File: config.mk
export PLATFORM = asap7
export DESIGN_NAME = pkt_tx_framer_flat
export DESIGN_NICKNAME = d
export VERILOG_FILES = /design/src/rtl/pkt_tx_framer_if.sv /design/src/rtl/pkt_tx_framer.sv /design/src/flat_wrapper.sv
export SDC_FILE = /design/constraint.sdc
export NUM_CORES = 1
export LEC_CHECK = 0
export BUFFER_PORTS_ARGS = -buffer_cell BUFx3_ASAP7_75t_R
export CAP_MARGIN = 20
export CORE_MARGIN = 1.2
export CORE_UTILIZATION = 30
export CORNER = WC
export DETAILED_ROUTE_END_ITERATION = 12
export PLACE_DENSITY_LB_ADDON = 0.1
export SLEW_MARGIN = 10
export SYNTH_ARGS = -nofsm -noshare
export SYNTH_HDL_FRONTEND = slang
export SYNTH_SLANG_ARGS = --single-unit
File: constraint.sdc
# times in ps, capacitances in fF
create_clock -name clk -period 640 [get_ports clk]
set_clock_uncertainty 15 [all_clocks]
set_input_delay 32 -clock clk [delete_from_list [all_inputs] [get_ports clk]]
set_output_delay 32 -clock clk [all_outputs]
set_load 0.5 [all_outputs]
File: src/rtl/pkt_tx_framer_if.sv
// -----------------------------------------------------------------------------
// pkt_tx_framer_if
//   Byte-side handshake and serial RF-side signals of the packet transmit
//   framer. The master modport belongs to the byte source / bit-rate timing
//   (the SPI side); the slave modport belongs to the framer.
// -----------------------------------------------------------------------------
interface pkt_tx_framer_if;
    logic [7:0] din;        // payload byte
    logic       din_valid;  // din holds a valid byte
    logic       din_ready;  // framer can accept a byte this cycle
    logic       abort;      // synchronous abort of the current packet
    logic       bit_en;     // one-cycle bit-rate strobe
    logic       tx_out;     // serial RF data out
    logic       tx_active;  // high while sync + payload are being driven
    logic       pkt_sent;   // one-cycle pulse at end of frame
    logic [3:0] fill_cnt;   // bytes accepted for the current packet

    modport master (
        output din,
        output din_valid,
        output abort,
        output bit_en,
        input  din_ready,
        input  tx_out,
        input  tx_active,
        input  pkt_sent,
        input  fill_cnt
    );

    modport slave (
        input  din,
        input  din_valid,
        input  abort,
        input  bit_en,
        output din_ready,
        output tx_out,
        output tx_active,
        output pkt_sent,
        output fill_cnt
    );
endinterface : pkt_tx_framer_if

File: src/rtl/pkt_tx_framer.sv
// -----------------------------------------------------------------------------
// pkt_tx_framer
//   Transmit-side packet framer. Collects PKT_BYTES payload bytes over a
//   valid/ready handshake, prepends a SYNC_W-bit sync word and shifts the
//   frame out MSB-first, one bit per bit_en strobe, followed by GAP_BITS
//   strobes of forced idle (tx_out=0).
//
//   Optional feature: define PKT_TX_PARITY_EN to append one even-parity bit
//   (XOR of all payload bits, sync excluded) after the last payload bit,
//   with tx_active still high.
//
//   Reset is synchronous and active-high. abort behaves like reset for the
//   packet state: the framer returns to IDLE and partial bytes are dropped.
// -----------------------------------------------------------------------------
module pkt_tx_framer #(
    parameter int unsigned       PKT_BYTES = 8,
    parameter int unsigned       SYNC_W    = 16,
    parameter logic [SYNC_W-1:0] SYNC_WORD = 16'hA5C3,
    parameter int unsigned       GAP_BITS  = 4
) (
    input  logic           clk,
    input  logic           rst,
    pkt_tx_framer_if.slave tx_bus
);

    // -------------------------------------------------------------------------
    // Derived sizes
    // -------------------------------------------------------------------------
    localparam int unsigned PAY_W   = PKT_BYTES * 8;
    localparam int unsigned FRAME_W = SYNC_W + PAY_W;
`ifdef PKT_TX_PARITY_EN
    localparam int unsigned FRAME_LEN = FRAME_W + 1;
`else
    localparam int unsigned FRAME_LEN = FRAME_W;
`endif
    localparam int unsigned CNT_W = $clog2(SYNC_W + PAY_W + 2);

    // Bit counter values that trigger state changes
    localparam logic [CNT_W-1:0] SYNC_LAST = CNT_W'(SYNC_W - 1);
    localparam logic [CNT_W-1:0] FRAME_END = CNT_W'(FRAME_LEN);
    localparam logic [CNT_W-1:0] GAP_LAST  = CNT_W'(GAP_BITS - 1);
    localparam logic [3:0]       LAST_FILL = 4'(PKT_BYTES - 1);

    typedef enum logic [2:0] {
        ST_IDLE,
        ST_FILL,
        ST_SYNC,
        ST_DATA,
        ST_GAP
    } state_t;

    // -------------------------------------------------------------------------
    // Registers
    // -------------------------------------------------------------------------
    state_t             r_state;
    logic [FRAME_W-1:0] r_sr;         // {sync, byte0 .. byteN-1}, MSB leaves first
    logic [CNT_W-1:0]   r_bit_cnt;    // strobes in frame, or strobes in gap
    logic [3:0]         r_fill_cnt;
    logic               r_din_ready;
    logic               r_tx_out;
    logic               r_tx_active;
    logic               r_pkt_sent;
`ifdef PKT_TX_PARITY_EN
    logic               r_parity;     // running XOR of accepted payload bytes
`endif

    // -------------------------------------------------------------------------
    // Combinational helpers
    // -------------------------------------------------------------------------
    logic             w_xfer;
    logic             w_last_byte;
    logic [PAY_W-1:0] w_pay_next;
    logic             w_next_bit;

    // din_ready is only ever high in IDLE/FILL, so a handshake implies one of
    // those states.
    assign w_xfer      = tx_bus.din_valid && r_din_ready;
    assign w_last_byte = w_xfer && (r_fill_cnt == LAST_FILL);

    // Payload with the incoming byte appended at the LSB end; after the last
    // byte, byte0 has been pushed up to the most significant payload position.
    assign w_pay_next = PAY_W'({r_sr[PAY_W-1:0], tx_bus.din});

`ifdef PKT_TX_PARITY_EN
    // Once every sync and payload bit has left, the parity bit is driven.
    assign w_next_bit = (r_bit_cnt == CNT_W'(FRAME_W)) ? r_parity : r_sr[FRAME_W-1];
`else
    assign w_next_bit = r_sr[FRAME_W-1];
`endif

    // -------------------------------------------------------------------------
    // Framer FSM: byte collection, serialization, gap and abort handling
    // -------------------------------------------------------------------------
    // NOTE: every state register here uses non-blocking assignment so all of
    // them update together from the same pre-edge values.
    always_ff @(posedge clk) begin
        if (rst || tx_bus.abort) begin
            // NOTE: the shift register is cleared too, so a dropped partial
            // packet can never leak bytes into the next frame.
            r_state     <= ST_IDLE;
            r_sr        <= '0;
            r_bit_cnt   <= '0;
            r_fill_cnt  <= '0;
            r_din_ready <= 1'b0;
            r_tx_out    <= 1'b0;
            r_tx_active <= 1'b0;
            r_pkt_sent  <= 1'b0;
`ifdef PKT_TX_PARITY_EN
            r_parity    <= 1'b0;
`endif
        end else begin
            r_pkt_sent <= 1'b0;

            case (r_state)
                // Accept bytes; bit_en is ignored until the frame is loaded.
                ST_IDLE, ST_FILL: begin
                    r_din_ready <= !w_last_byte;
                    if (w_xfer) begin
                        r_fill_cnt <= r_fill_cnt + 4'd1;
`ifdef PKT_TX_PARITY_EN
                        r_parity   <= r_parity ^ (^tx_bus.din);
`endif
                        if (w_last_byte) begin
                            // Load the full frame; a strobe in this same cycle
                            // is not consumed because the state is not SYNC yet.
                            r_sr    <= {SYNC_WORD, w_pay_next};
                            r_state <= ST_SYNC;
                        end else begin
                            r_sr    <= {{SYNC_W{1'b0}}, w_pay_next};
                            r_state <= ST_FILL;
                        end
                    end
                end

                // Shift the frame out, one bit per strobe.
                ST_SYNC, ST_DATA: begin
                    if (tx_bus.bit_en) begin
                        if (r_bit_cnt == FRAME_END) begin
                            // Every frame bit has had its full strobe period.
                            r_tx_out    <= 1'b0;
                            r_tx_active <= 1'b0;
                            r_pkt_sent  <= 1'b1;
                            r_fill_cnt  <= '0;
                            r_bit_cnt   <= '0;
                            r_state     <= ST_GAP;
`ifdef PKT_TX_PARITY_EN
                            r_parity    <= 1'b0;
`endif
                        end else begin
                            r_tx_out    <= w_next_bit;
                            r_tx_active <= 1'b1;
                            r_sr        <= r_sr << 1;
                            r_bit_cnt   <= r_bit_cnt + CNT_W'(1);
                            if (r_state == ST_SYNC && r_bit_cnt == SYNC_LAST) begin
                                r_state <= ST_DATA;
                            end
                        end
                    end
                end

                // Hold the line idle for GAP_BITS strobes before the next packet.
                ST_GAP: begin
                    if (tx_bus.bit_en) begin
                        if (r_bit_cnt == GAP_LAST) begin
                            r_bit_cnt <= '0;
                            r_state   <= ST_IDLE;
                        end else begin
                            r_bit_cnt <= r_bit_cnt + CNT_W'(1);
                        end
                    end
                end

                default: begin
                    r_state <= ST_IDLE;
                end
            endcase
        end
    end

    // -------------------------------------------------------------------------
    // Outputs: all driven straight from registers
    // -------------------------------------------------------------------------
    assign tx_bus.din_ready = r_din_ready;
    assign tx_bus.tx_out    = r_tx_out;
    assign tx_bus.tx_active = r_tx_active;
    assign tx_bus.pkt_sent  = r_pkt_sent;
    assign tx_bus.fill_cnt  = r_fill_cnt;

endmodule : pkt_tx_framer
File: src/flat_wrapper.sv
// flat-port wrapper written by rule: the top's interface ports become plain ports
module pkt_tx_framer_flat 
#(
    parameter int unsigned       PKT_BYTES = 8,
    parameter int unsigned       SYNC_W    = 16,
    parameter logic [SYNC_W-1:0] SYNC_WORD = 16'hA5C3,
    parameter int unsigned       GAP_BITS  = 4
)
  (clk, rst, tx_bus_din, tx_bus_din_valid, tx_bus_abort, tx_bus_bit_en, tx_bus_din_ready, tx_bus_tx_out, tx_bus_tx_active, tx_bus_pkt_sent, tx_bus_fill_cnt);
  pkt_tx_framer_if tx_bus_i ();
  input  logic clk;
  input  logic rst;
  input wire logic [$bits(tx_bus_i.din)-1:0] tx_bus_din;
  input wire logic [$bits(tx_bus_i.din_valid)-1:0] tx_bus_din_valid;
  input wire logic [$bits(tx_bus_i.abort)-1:0] tx_bus_abort;
  input wire logic [$bits(tx_bus_i.bit_en)-1:0] tx_bus_bit_en;
  output wire logic [$bits(tx_bus_i.din_ready)-1:0] tx_bus_din_ready;
  output wire logic [$bits(tx_bus_i.tx_out)-1:0] tx_bus_tx_out;
  output wire logic [$bits(tx_bus_i.tx_active)-1:0] tx_bus_tx_active;
  output wire logic [$bits(tx_bus_i.pkt_sent)-1:0] tx_bus_pkt_sent;
  output wire logic [$bits(tx_bus_i.fill_cnt)-1:0] tx_bus_fill_cnt;
  assign tx_bus_i.din = tx_bus_din;
  assign tx_bus_i.din_valid = tx_bus_din_valid;
  assign tx_bus_i.abort = tx_bus_abort;
  assign tx_bus_i.bit_en = tx_bus_bit_en;
  assign tx_bus_din_ready = tx_bus_i.din_ready;
  assign tx_bus_tx_out = tx_bus_i.tx_out;
  assign tx_bus_tx_active = tx_bus_i.tx_active;
  assign tx_bus_pkt_sent = tx_bus_i.pkt_sent;
  assign tx_bus_fill_cnt = tx_bus_i.fill_cnt;
  pkt_tx_framer #(.PKT_BYTES(PKT_BYTES), .SYNC_W(SYNC_W), .SYNC_WORD(SYNC_WORD), .GAP_BITS(GAP_BITS)) u_core (.clk(clk), .rst(rst), .tx_bus(tx_bus_i));
endmodule
Word level (Yosys, flattened, before mapping):

Cells that the tools add are included.

* register bits: 98
* input port bits: 13

* add/subtract/negate cells: 2
* equal/unequal tests: 15
* muxes and demuxes: 25
* bitwise logic cells: 2
* reductions and logical operators: 16

Operator list (number)
* $mux 80: 4
* $pmux 80 s2: 1
* $mux 7: 4
* $mux 3: 6
* $pmux 7 s2: 1
* $mux 4: 3
* $pmux 3 s3: 1
* $pmux 4 s2: 1
* $reduce_and 4->1: 2
* $add 7x1->7 const B: 1
* $eq 7x2->1 const B: 1
* $eq 7x4->1 const B: 1
* $eq 7x7->1 const B: 1
* $eq 3x2->1 const B: 2
* $ne 2x1->1 const B: 3
* $ne 2x2->1 const B: 3
* $reduce_and 5->1: 1
* $add 4x1->4 const B: 1
* $eq 4x3->1 const B: 1
* $reduce_bool 2->1: 2
* $reduce_or 2->1: 2
* $eq 3x1->1 const B: 1
* $eq 3x3->1 const B: 1
* $logic_and 1x1->1: 3
* 10 further kinds: 13

Logic depth before layout (Yosys ltp):

Gate-level depths: netlist of run 1.

* depth in word-level cells: 6
* depth in mapped cells: 8

Worst setup path after synthesis of run 1:

Ideal clock, no wire load.

* path type: reg2reg
* start point: register u_core.r_bit_cnt[2]
* end point: register u_core.r_sr[72]
* setup time: 29.8 ps
* arrival: 428.7 ps
* setup slack: 166.5 ps
* cell stages (with the launch flop): 8
* buffers on the path: 2
* period minus slack after synthesis: 473.5 ps
* cell sequence: DFFHQNx1 AND3x1 AND5x2 AOI221x1 BUFx6f BUFx12f OA211x2 AOI211x1

* cells in the longest elaborated chain, start to end: 3

RTL lines
* start: declaration: RTL line pkt_tx_framer.sv:57 `logic [CNT_W-1:0] r_bit_cnt;`
* start signal: assignment: RTL line pkt_tx_framer.sv:153 `r_bit_cnt <= r_bit_cnt + CNT_W'(1);`
* start signal: assignment: RTL line pkt_tx_framer.sv:168 `r_bit_cnt <= r_bit_cnt + CNT_W'(1);`
* $eq 7x7->1: RTL line pkt_tx_framer.sv:138 `if (r_bit_cnt == FRAME_END) begin`
* $ne 2x2->1 (no line)
* $reduce_and 4->1 (no line)
* end signal: assignment: RTL line pkt_tx_framer.sv:126 `r_sr <= {SYNC_WORD, w_pay_next};`
* end signal: assignment: RTL line pkt_tx_framer.sv:129 `r_sr <= {{SYNC_W{1'b0}}, w_pay_next};`
* end signal: assignment: RTL line pkt_tx_framer.sv:152 `r_sr <= r_sr << 1;`
* end: declaration: RTL line pkt_tx_framer.sv:56 `logic [FRAME_W-1:0] r_sr;`

Every way passes these cells.
A chain may end at the register's enable or synchronous reset.

Worst setup path after layout of run 1:

* start point: register u_core.r_bit_cnt[2]
* end point: register u_core.r_sr[59]

Same word-level chain as after synthesis.

==> metrics.yaml, run 1 <==
setup_path:
  endpoint_kind: "flip-flop"
  crit_fanout: 57
  cp_slowest_stage_delay_ps: 113
  crit_type: "reg -> reg"
  crit_chain: "AND3x1 > AND5x2 > AOI221x1 > BUFx3 > OA211x2 > AOI211x1"
  arrival_ps: 590
  cpMaxStageDelayCell: "DFFHQNx1"
  startpoint_type: "flip-flop"
  critPathRequiredTime_ps: 693
route:
  wl_m3_um: 675
  drc_errors: 0
  wl_m2_um: 660
  ant_nets: 0
  wl_m4_um: 51
  dr.pass1.iters: 4
  routedWlPerCell_um: 2.37
  via_per_inst: 7.64
  routed_wl_um: 1410
  drtIter0Drc: 118
  vias: 4564
sta:
  slew_headroom_pct: 20.0
  finalSetupTns_ps: 0
  setup_violations: 0
  hold_viol: 0
  post-route-period-util_pct: 83.8
  clock.fmax_mhz: 1860
  fin_crit_ps: 536
  rsz0062_at_grt: "no"
  tightest_slew_ps: 256
  drv_slew: 0
finish:
  nNetsFinal: 493
  antenna_cells: 0
  synthToLayoutAreaGrowth_pct: 6.77
  finalInstanceArea_sq_um: 76.1
  n_fill_cell: 1071
  drive_gt1_share_pct: 36.1
  multiInputGateArea_sq_um: 37.3
  ff_latch_area_sq_um: 28.6
cts:
  cts_setup_buffers: 0
  post_cts_resized: 0
  htreeDepth: 3
  root_buffer: "BUFx4"
  cts_buffers: 9
  cts_tree: "done"
  clock_latency_ps: 98
  path_clk_slew_ps: 44
  cts_num_sinks: 98
  clockBufferDepth: 2
  cts_hold_buf: 14
synth:
  synth-seq-cells: 98
  ys_seq_area_share_pct: 40.1
  syn_inst: 481
  syn_area_per_cell_sq_um: 0.148
  synth.area.top_cells: "DFFHQNx1 40%, AOI211x1 18%, OA211x2 13%"
  synth_cell_types: 32
  syn-cell-area_sq_um: 71.3
  synth_area_leader_cell: "DFFHQNx1"
  synthFlopType: "DFFHQNx1"
  synthTopCellsByCount: "98 x DFFHQNx1, 79 x OA211x2, 73 x AOI211x1, 60 x AO21x1, 54 x BUFx2"
  synthMostInstantiatedCell: "DFFHQNx1"
  async_flop_share_pct: 0
  synth_top_area_share_pct: 40.1
  syn_nets: 494
  ys_warn_count: 1
worst_hold_path:
  hold_path_class: "in -> reg"
floorplanning:
  dieArea_sq_um: 317
  die-width_um: 17.8
  die_y_um: 17.8
  start_util_pct: 30.8
  rows: 56
  core-area_sq_um: 232
  io_pins: 21
flow_run:
  cap_violations: 0
power_and_ir_drop:
  ir_drop_mv: 0.934
  leakage_nw: 887
  power.total_mw: 0.266
  power.density_nw_per_um2: 3490
placement:
  hpwl_um: 820
  portBuffers: 20
  globalplace.congestion: 0.514
  placed_area_sq_um: 72.8
global_routing:
  grt_max_degree: 77
  grtUsageTotal_pct: 5.49
  grt_overflow: 0
  grt_pass1_vias: 4373
  grt_pass1_wl_um: 2290
outcome:
  status: "completed"
-- cell type report --
| cell class | count | area share [%] |
|---|---|---|
| multi-input cells | 304 | 48.9 |
| flip-flops and latches | 98 | 37.6 |
| repair buffers | 46 | 5.15 |
| well taps | 112 | 4.29 |
| clock buffers | 13 | 2.47 |
| inverters | 21 | 1.23 |
| clock inverters | 3 | 0.383 |
-- critical path: cells and delay by family, from the launching register on --
| family | cells | cell delay (ps) |
|---|---|---|
| and+or+nand+nor | 2 | 121 |
| AOI/OAI and AO/OA | 3 | 157 |
| DFF | 1 | 113 |
| buffers and inverters | 1 | 87 |
-- power breakdown --
part	switching [mW]	internal [mW]
registers	0.00209	0.145
clock network	0.0508	0.0469
logic	0.0102	0.00989
total	0.0631	0.202
-- cell usage in the layout (no fill, tap or decap), types with 2 or more instances in the layout --
master    instances
DFFHQNx1         97
OA211x2          79
AOI211x1         73
AO21x1           60
BUFx3            24
INVx1            20
BUFx2            19
AND2x2           18
NAND2x1          14
OAI22x1           9
BUFx4             9
AND3x1            7
OR3x1             5
OA21x2            5
NOR2x1            4
OR2x2             4
OAI21x1           4
AOI21x1           3
OR4x1             3
BUFx6f            3
OR5x1             2
AO221x1           2
AO32x1            2
XNOR2x2           2
BUFx10            2
-- state kept, by name, indices dropped and copies added, names as in the netlist --
name                     count
u_core.tx_bus.fill_cnt       4
u_core.r_bit_cnt             7
u_core.tx_bus.tx_active      1
u_core.tx_bus.din_ready      1
u_core.r_state               3
u_core.tx_bus.pkt_sent       1
u_core.r_sr                 80
u_core.tx_bus.tx_out         1
-- logic make-up (layout without fill, tap and decap cells) --
family / Yosys count / after routing / synth area share, %
and+or+nand+nor: 61 / 61 / 8.16
xor gates and xnor gates: 2 / 2 / 0.450
AOI/OAI and AO/OA: 241 / 241 / 43.6
DFF: 98 / 98 / 40.1
buffers and inverters: 79 / 83 / 7.71
-- stage by stage --
step	instances	hold slack (ps)	util, %	setup slack, ps
detailed placement	565	68.8	31.4	120
floorplan	481	54.3	-	166
global route	597	2.65	32.8	82.1
finish	597	5.26	32.8	104
global placement	565	69.5	31.4	121
CTS	595	0.525	32.8	111
-- routing by layer --
| layer | global-route usage, % | part of all wire, % | up-vias |
|---|---|---|---|
| M1 | - | - | 1813 |
| M2 | 13.8 | 47 | 2616 |
| M3 | 10.3 | 48 | 115 |
| M4 | 1.16 | 3.6 | 20 |
| M5 | 1.53 | 1.7 | 0 |
| M6 | 0 | 0 | 0 |
| M7 | 0 | 0 | - |
-- final timing paths --
path | cells past startpoint | start | slack (ps) | to
worst min register to register | 1 | u_core.r_sr[62]$_SDFFE_PP0P_ | 69 | u_core.r_sr[62]$_SDFFE_PP0P_
worst max register to register | 6 | u_core.r_bit_cnt[2]$_SDFFE_PP0P_ | 104 | u_core.r_sr[59]$_SDFFE_PP0P_
worst min-delay path | 4 | tx_bus_din_valid | 5 | u_core.r_state[1]$_SDFFE_PP0P_
worst max-delay path | 6 | u_core.r_bit_cnt[2]$_SDFFE_PP0P_ | 104 | u_core.r_sr[59]$_SDFFE_PP0P_
Power figures use the tool's default switching activity.
==> run 2: changes to the inputs <==
==> constraint.sdc (replaced) <==
# times in ps, capacitances in fF
create_clock -name clk -period 550 [get_ports clk]
set_clock_uncertainty 15 [all_clocks]
set_input_delay 27.5 -clock clk [delete_from_list [all_inputs] [get_ports clk]]
set_output_delay 27.5 -clock clk [all_outputs]
set_load 0.5 [all_outputs]
==> metrics.yaml, run 2 (same netlist as run 1, synthesis figures left out) <==
setup_path:
  worstReg2RegEnd: "u_core.r_sr[43]$_SDFFE_PP0P_"
  startpoint_type: "flip-flop"
  crit_fanout: 79  # +39%
  critPathRequiredTime_ps: 606  # -87 ps
  r2r_start: "u_core.r_bit_cnt[5]$_SDFFE_PP0P_"
  rr_worst_depth: 6  # unchanged
  endpoint_kind: "flip-flop"
  cpMaxStageDelayCell: "DFFHQNx1"
  cp_slowest_stage_delay_ps: 109  # -3 ps
  rrSetupSlack_ps: 51  # -53 ps
  crit_type: "reg -> reg"
  arrival_ps: 556  # -34 ps
  crit_chain: "AND3x1 > AND5x2 > AOI221x1 > BUFx6f > OA211x2 > AOI211x1"
cts:
  cts_tree: "done"
  path_clk_slew_ps: 43  # about the same
  htreeDepth: 3  # unchanged
  cts_buffers: 9  # unchanged
  cts_setup_buffers: 0  # unchanged
  cts_num_sinks: 98  # unchanged
  root_buffer: "BUFx4"
  clock_latency_ps: 98  # about the same
  clockBufferDepth: 2  # unchanged
route:
  via_per_inst: 7.82  # +2.3%
  ant_nets: 0  # unchanged
  routedWlPerCell_um: 2.38  # +0.48%
  drtIter0Drc: 126  # +6.8%
  dr.pass1.iters: 4  # unchanged
  vias: 4715  # +3.3%
  routed_wl_um: 1430  # +1.5%
  drc_errors: 0  # unchanged
global_routing:
  grtUsageTotal_pct: 5.47  # -0.020 points
  grt_max_degree: 80  # +3.9%
  grt_pass1_vias: 4313  # -1.4%
  grt_overflow: 0  # unchanged
  grt_pass1_wl_um: 2280  # -0.44%
finish:
  drive_gt1_share_pct: 36.9  # +0.78 points
  largest_register_ffs: 80  # unchanged
  final_cell_mix: "97 x DFFHQNx1, 79 x OA211x2, 73 x AOI211x1"
  antenna_cells: 0  # unchanged
  regMostFlops: "u_core.r_sr"
  nNetsFinal: 499  # +1.2%
  final_common_cell: "DFFHQNx1"
  n_fill_cell: 1049  # -2.1%
  synthToLayoutAreaGrowth_pct: 7.40
sta:
  drv_slew: 0  # unchanged
  hold_viol: 0  # unchanged
  setup_violations: 0  # unchanged
  slew_headroom_pct: 31.8  # +12 points
  postLayoutSetupSlackWorst_ps: 50.5  # -53.2 ps
  finalSetupTns_ps: 0  # unchanged
  clock.fmax_mhz: 2000  # +7.4%
  post-route-period-util_pct: 90.8  # +7.0 points
  rsz0062_at_grt: "no"
  fin_crit_ps: 499  # -36.8 ps
  tightest_slew_ps: 218  # -37.8 ps
floorplanning:
  die_y_um: 17.8  # unchanged
  die-width_um: 17.8  # unchanged
  io_pins: 21  # unchanged
  dieArea_sq_um: 317  # unchanged
  core-area_sq_um: 232  # unchanged
  rows: 56  # unchanged
  start_util_pct: 30.8  # unchanged
worst_hold_path:
  min_from: "tx_bus_din[6]"
  hold_path_class: "in -> reg"
  hold_end: "u_core.r_sr[6]$_SDFFE_PP0P_"
  hold_depth: 5  # +1
placement:
  portBuffers: 20  # unchanged
  place_ws_ps: 69.2  # -50.6 ps
  globalplace.congestion: 0.511  # -0.45%
  hpwl_um: 844  # +3.0%
flow_run:
  cap_violations: 0  # unchanged
outcome:
  status: "completed"
power_and_ir_drop:
  ir_drop_mv: 1.19  # +27%
  leakage_nw: 896  # +0.92%
  power.density_nw_per_um2: 4000  # +15%
==> run 2: cell count changes in the layout (fill, tap and decap cells not counted) <==
cell	delta
BUFx2	+7
BUFx3	-2
BUFx5	+1
BUFx6f	+1
INVx3	+1
INVx5	-1
INVx6	-1
==> run 2: power by group <==
| group | internal [mW] | switching (mW) | total [mW] |
|---|---|---|---|
| Combinational | 0.0118 | 0.0121 | 0.0245 |
| Clock | 0.0544 | 0.0563 | 0.111 |
| Sequential | 0.169 | 0.00244 | 0.171 |
==> run 2: critical path: cells and delay by family, from the launching register on <==
family,cells,cell delay (ps)
simple gates,2,116
buf+inv,1,69
compound gates,3,146
flops,1,109
==> run 2: what timing repair did <==
item                                   4_1_cts  5_1_grt
gates resized for setup                      0        0
hold buffers                                17        1
endpoints found under the hold margin       11        3
==> run 2: layout make-up <==
type                            instances  area, sq um  share of cell area (%)
Multi-Input combinational cell        304         37.3                    48.6
Sequential cell                        98         28.6                    37.3
Timing Repair Buffer                   52         4.45                    5.81
Inverter                               21        0.933                    1.22
Tap cell                              112         3.27                    4.26
Clock buffer                           14         1.95                    2.55
Clock inverter                          2        0.146                   0.190
==> run 2: worst max-delay path by stage <==
stage / start / to / slack, ps
floorplan: u_core.r_bit_cnt[2]$_SDFFE_PP0P_ / u_core.r_sr[72]$_SDFFE_PP0P_ / 76
global placement: u_core.r_bit_cnt[3]$_SDFFE_PP0P_ / u_core.r_sr[65]$_SDFFE_PP0P_ / 72
detailed placement: u_core.r_bit_cnt[5]$_SDFFE_PP0P_ / u_core.r_sr[43]$_SDFFE_PP0P_ / 69
CTS: u_core.r_bit_cnt[5]$_SDFFE_PP0P_ / u_core.r_sr[52]$_SDFFE_PP0P_ / 59
global route: u_core.r_bit_cnt[5]$_SDFFE_PP0P_ / u_core.r_sr[59]$_SDFFE_PP0P_ / 28
finish: u_core.r_bit_cnt[5]$_SDFFE_PP0P_ / u_core.r_sr[43]$_SDFFE_PP0P_ / 51
==> run 2: through the flow <==
stage	cell area [sq um]	hold slack (ps)	util [%]	power, mW	std cells
2_1_floorplan	71.3	49.8	-	0.198	481
3_3_place_gp	73.2	69.4	31.6	0.202	569
3_5_place_dp	73.2	68.6	31.6	0.201	569
4_1_cts	76.5	0.269	33.0	0.309	602
5_1_grt	76.6	9.38	33.0	0.315	603
6_report	76.6	14.0	33.0	0.307	603
==> run 2: metal layers <==
layer,vias up,routed length (um),track usage [%]
M7,-,0,0
M6,0,0,0
M5,0,27,1.60
M4,25,66,1.13
M3,176,655,9.90
M2,2689,683,14.2
M1,1825,-,-
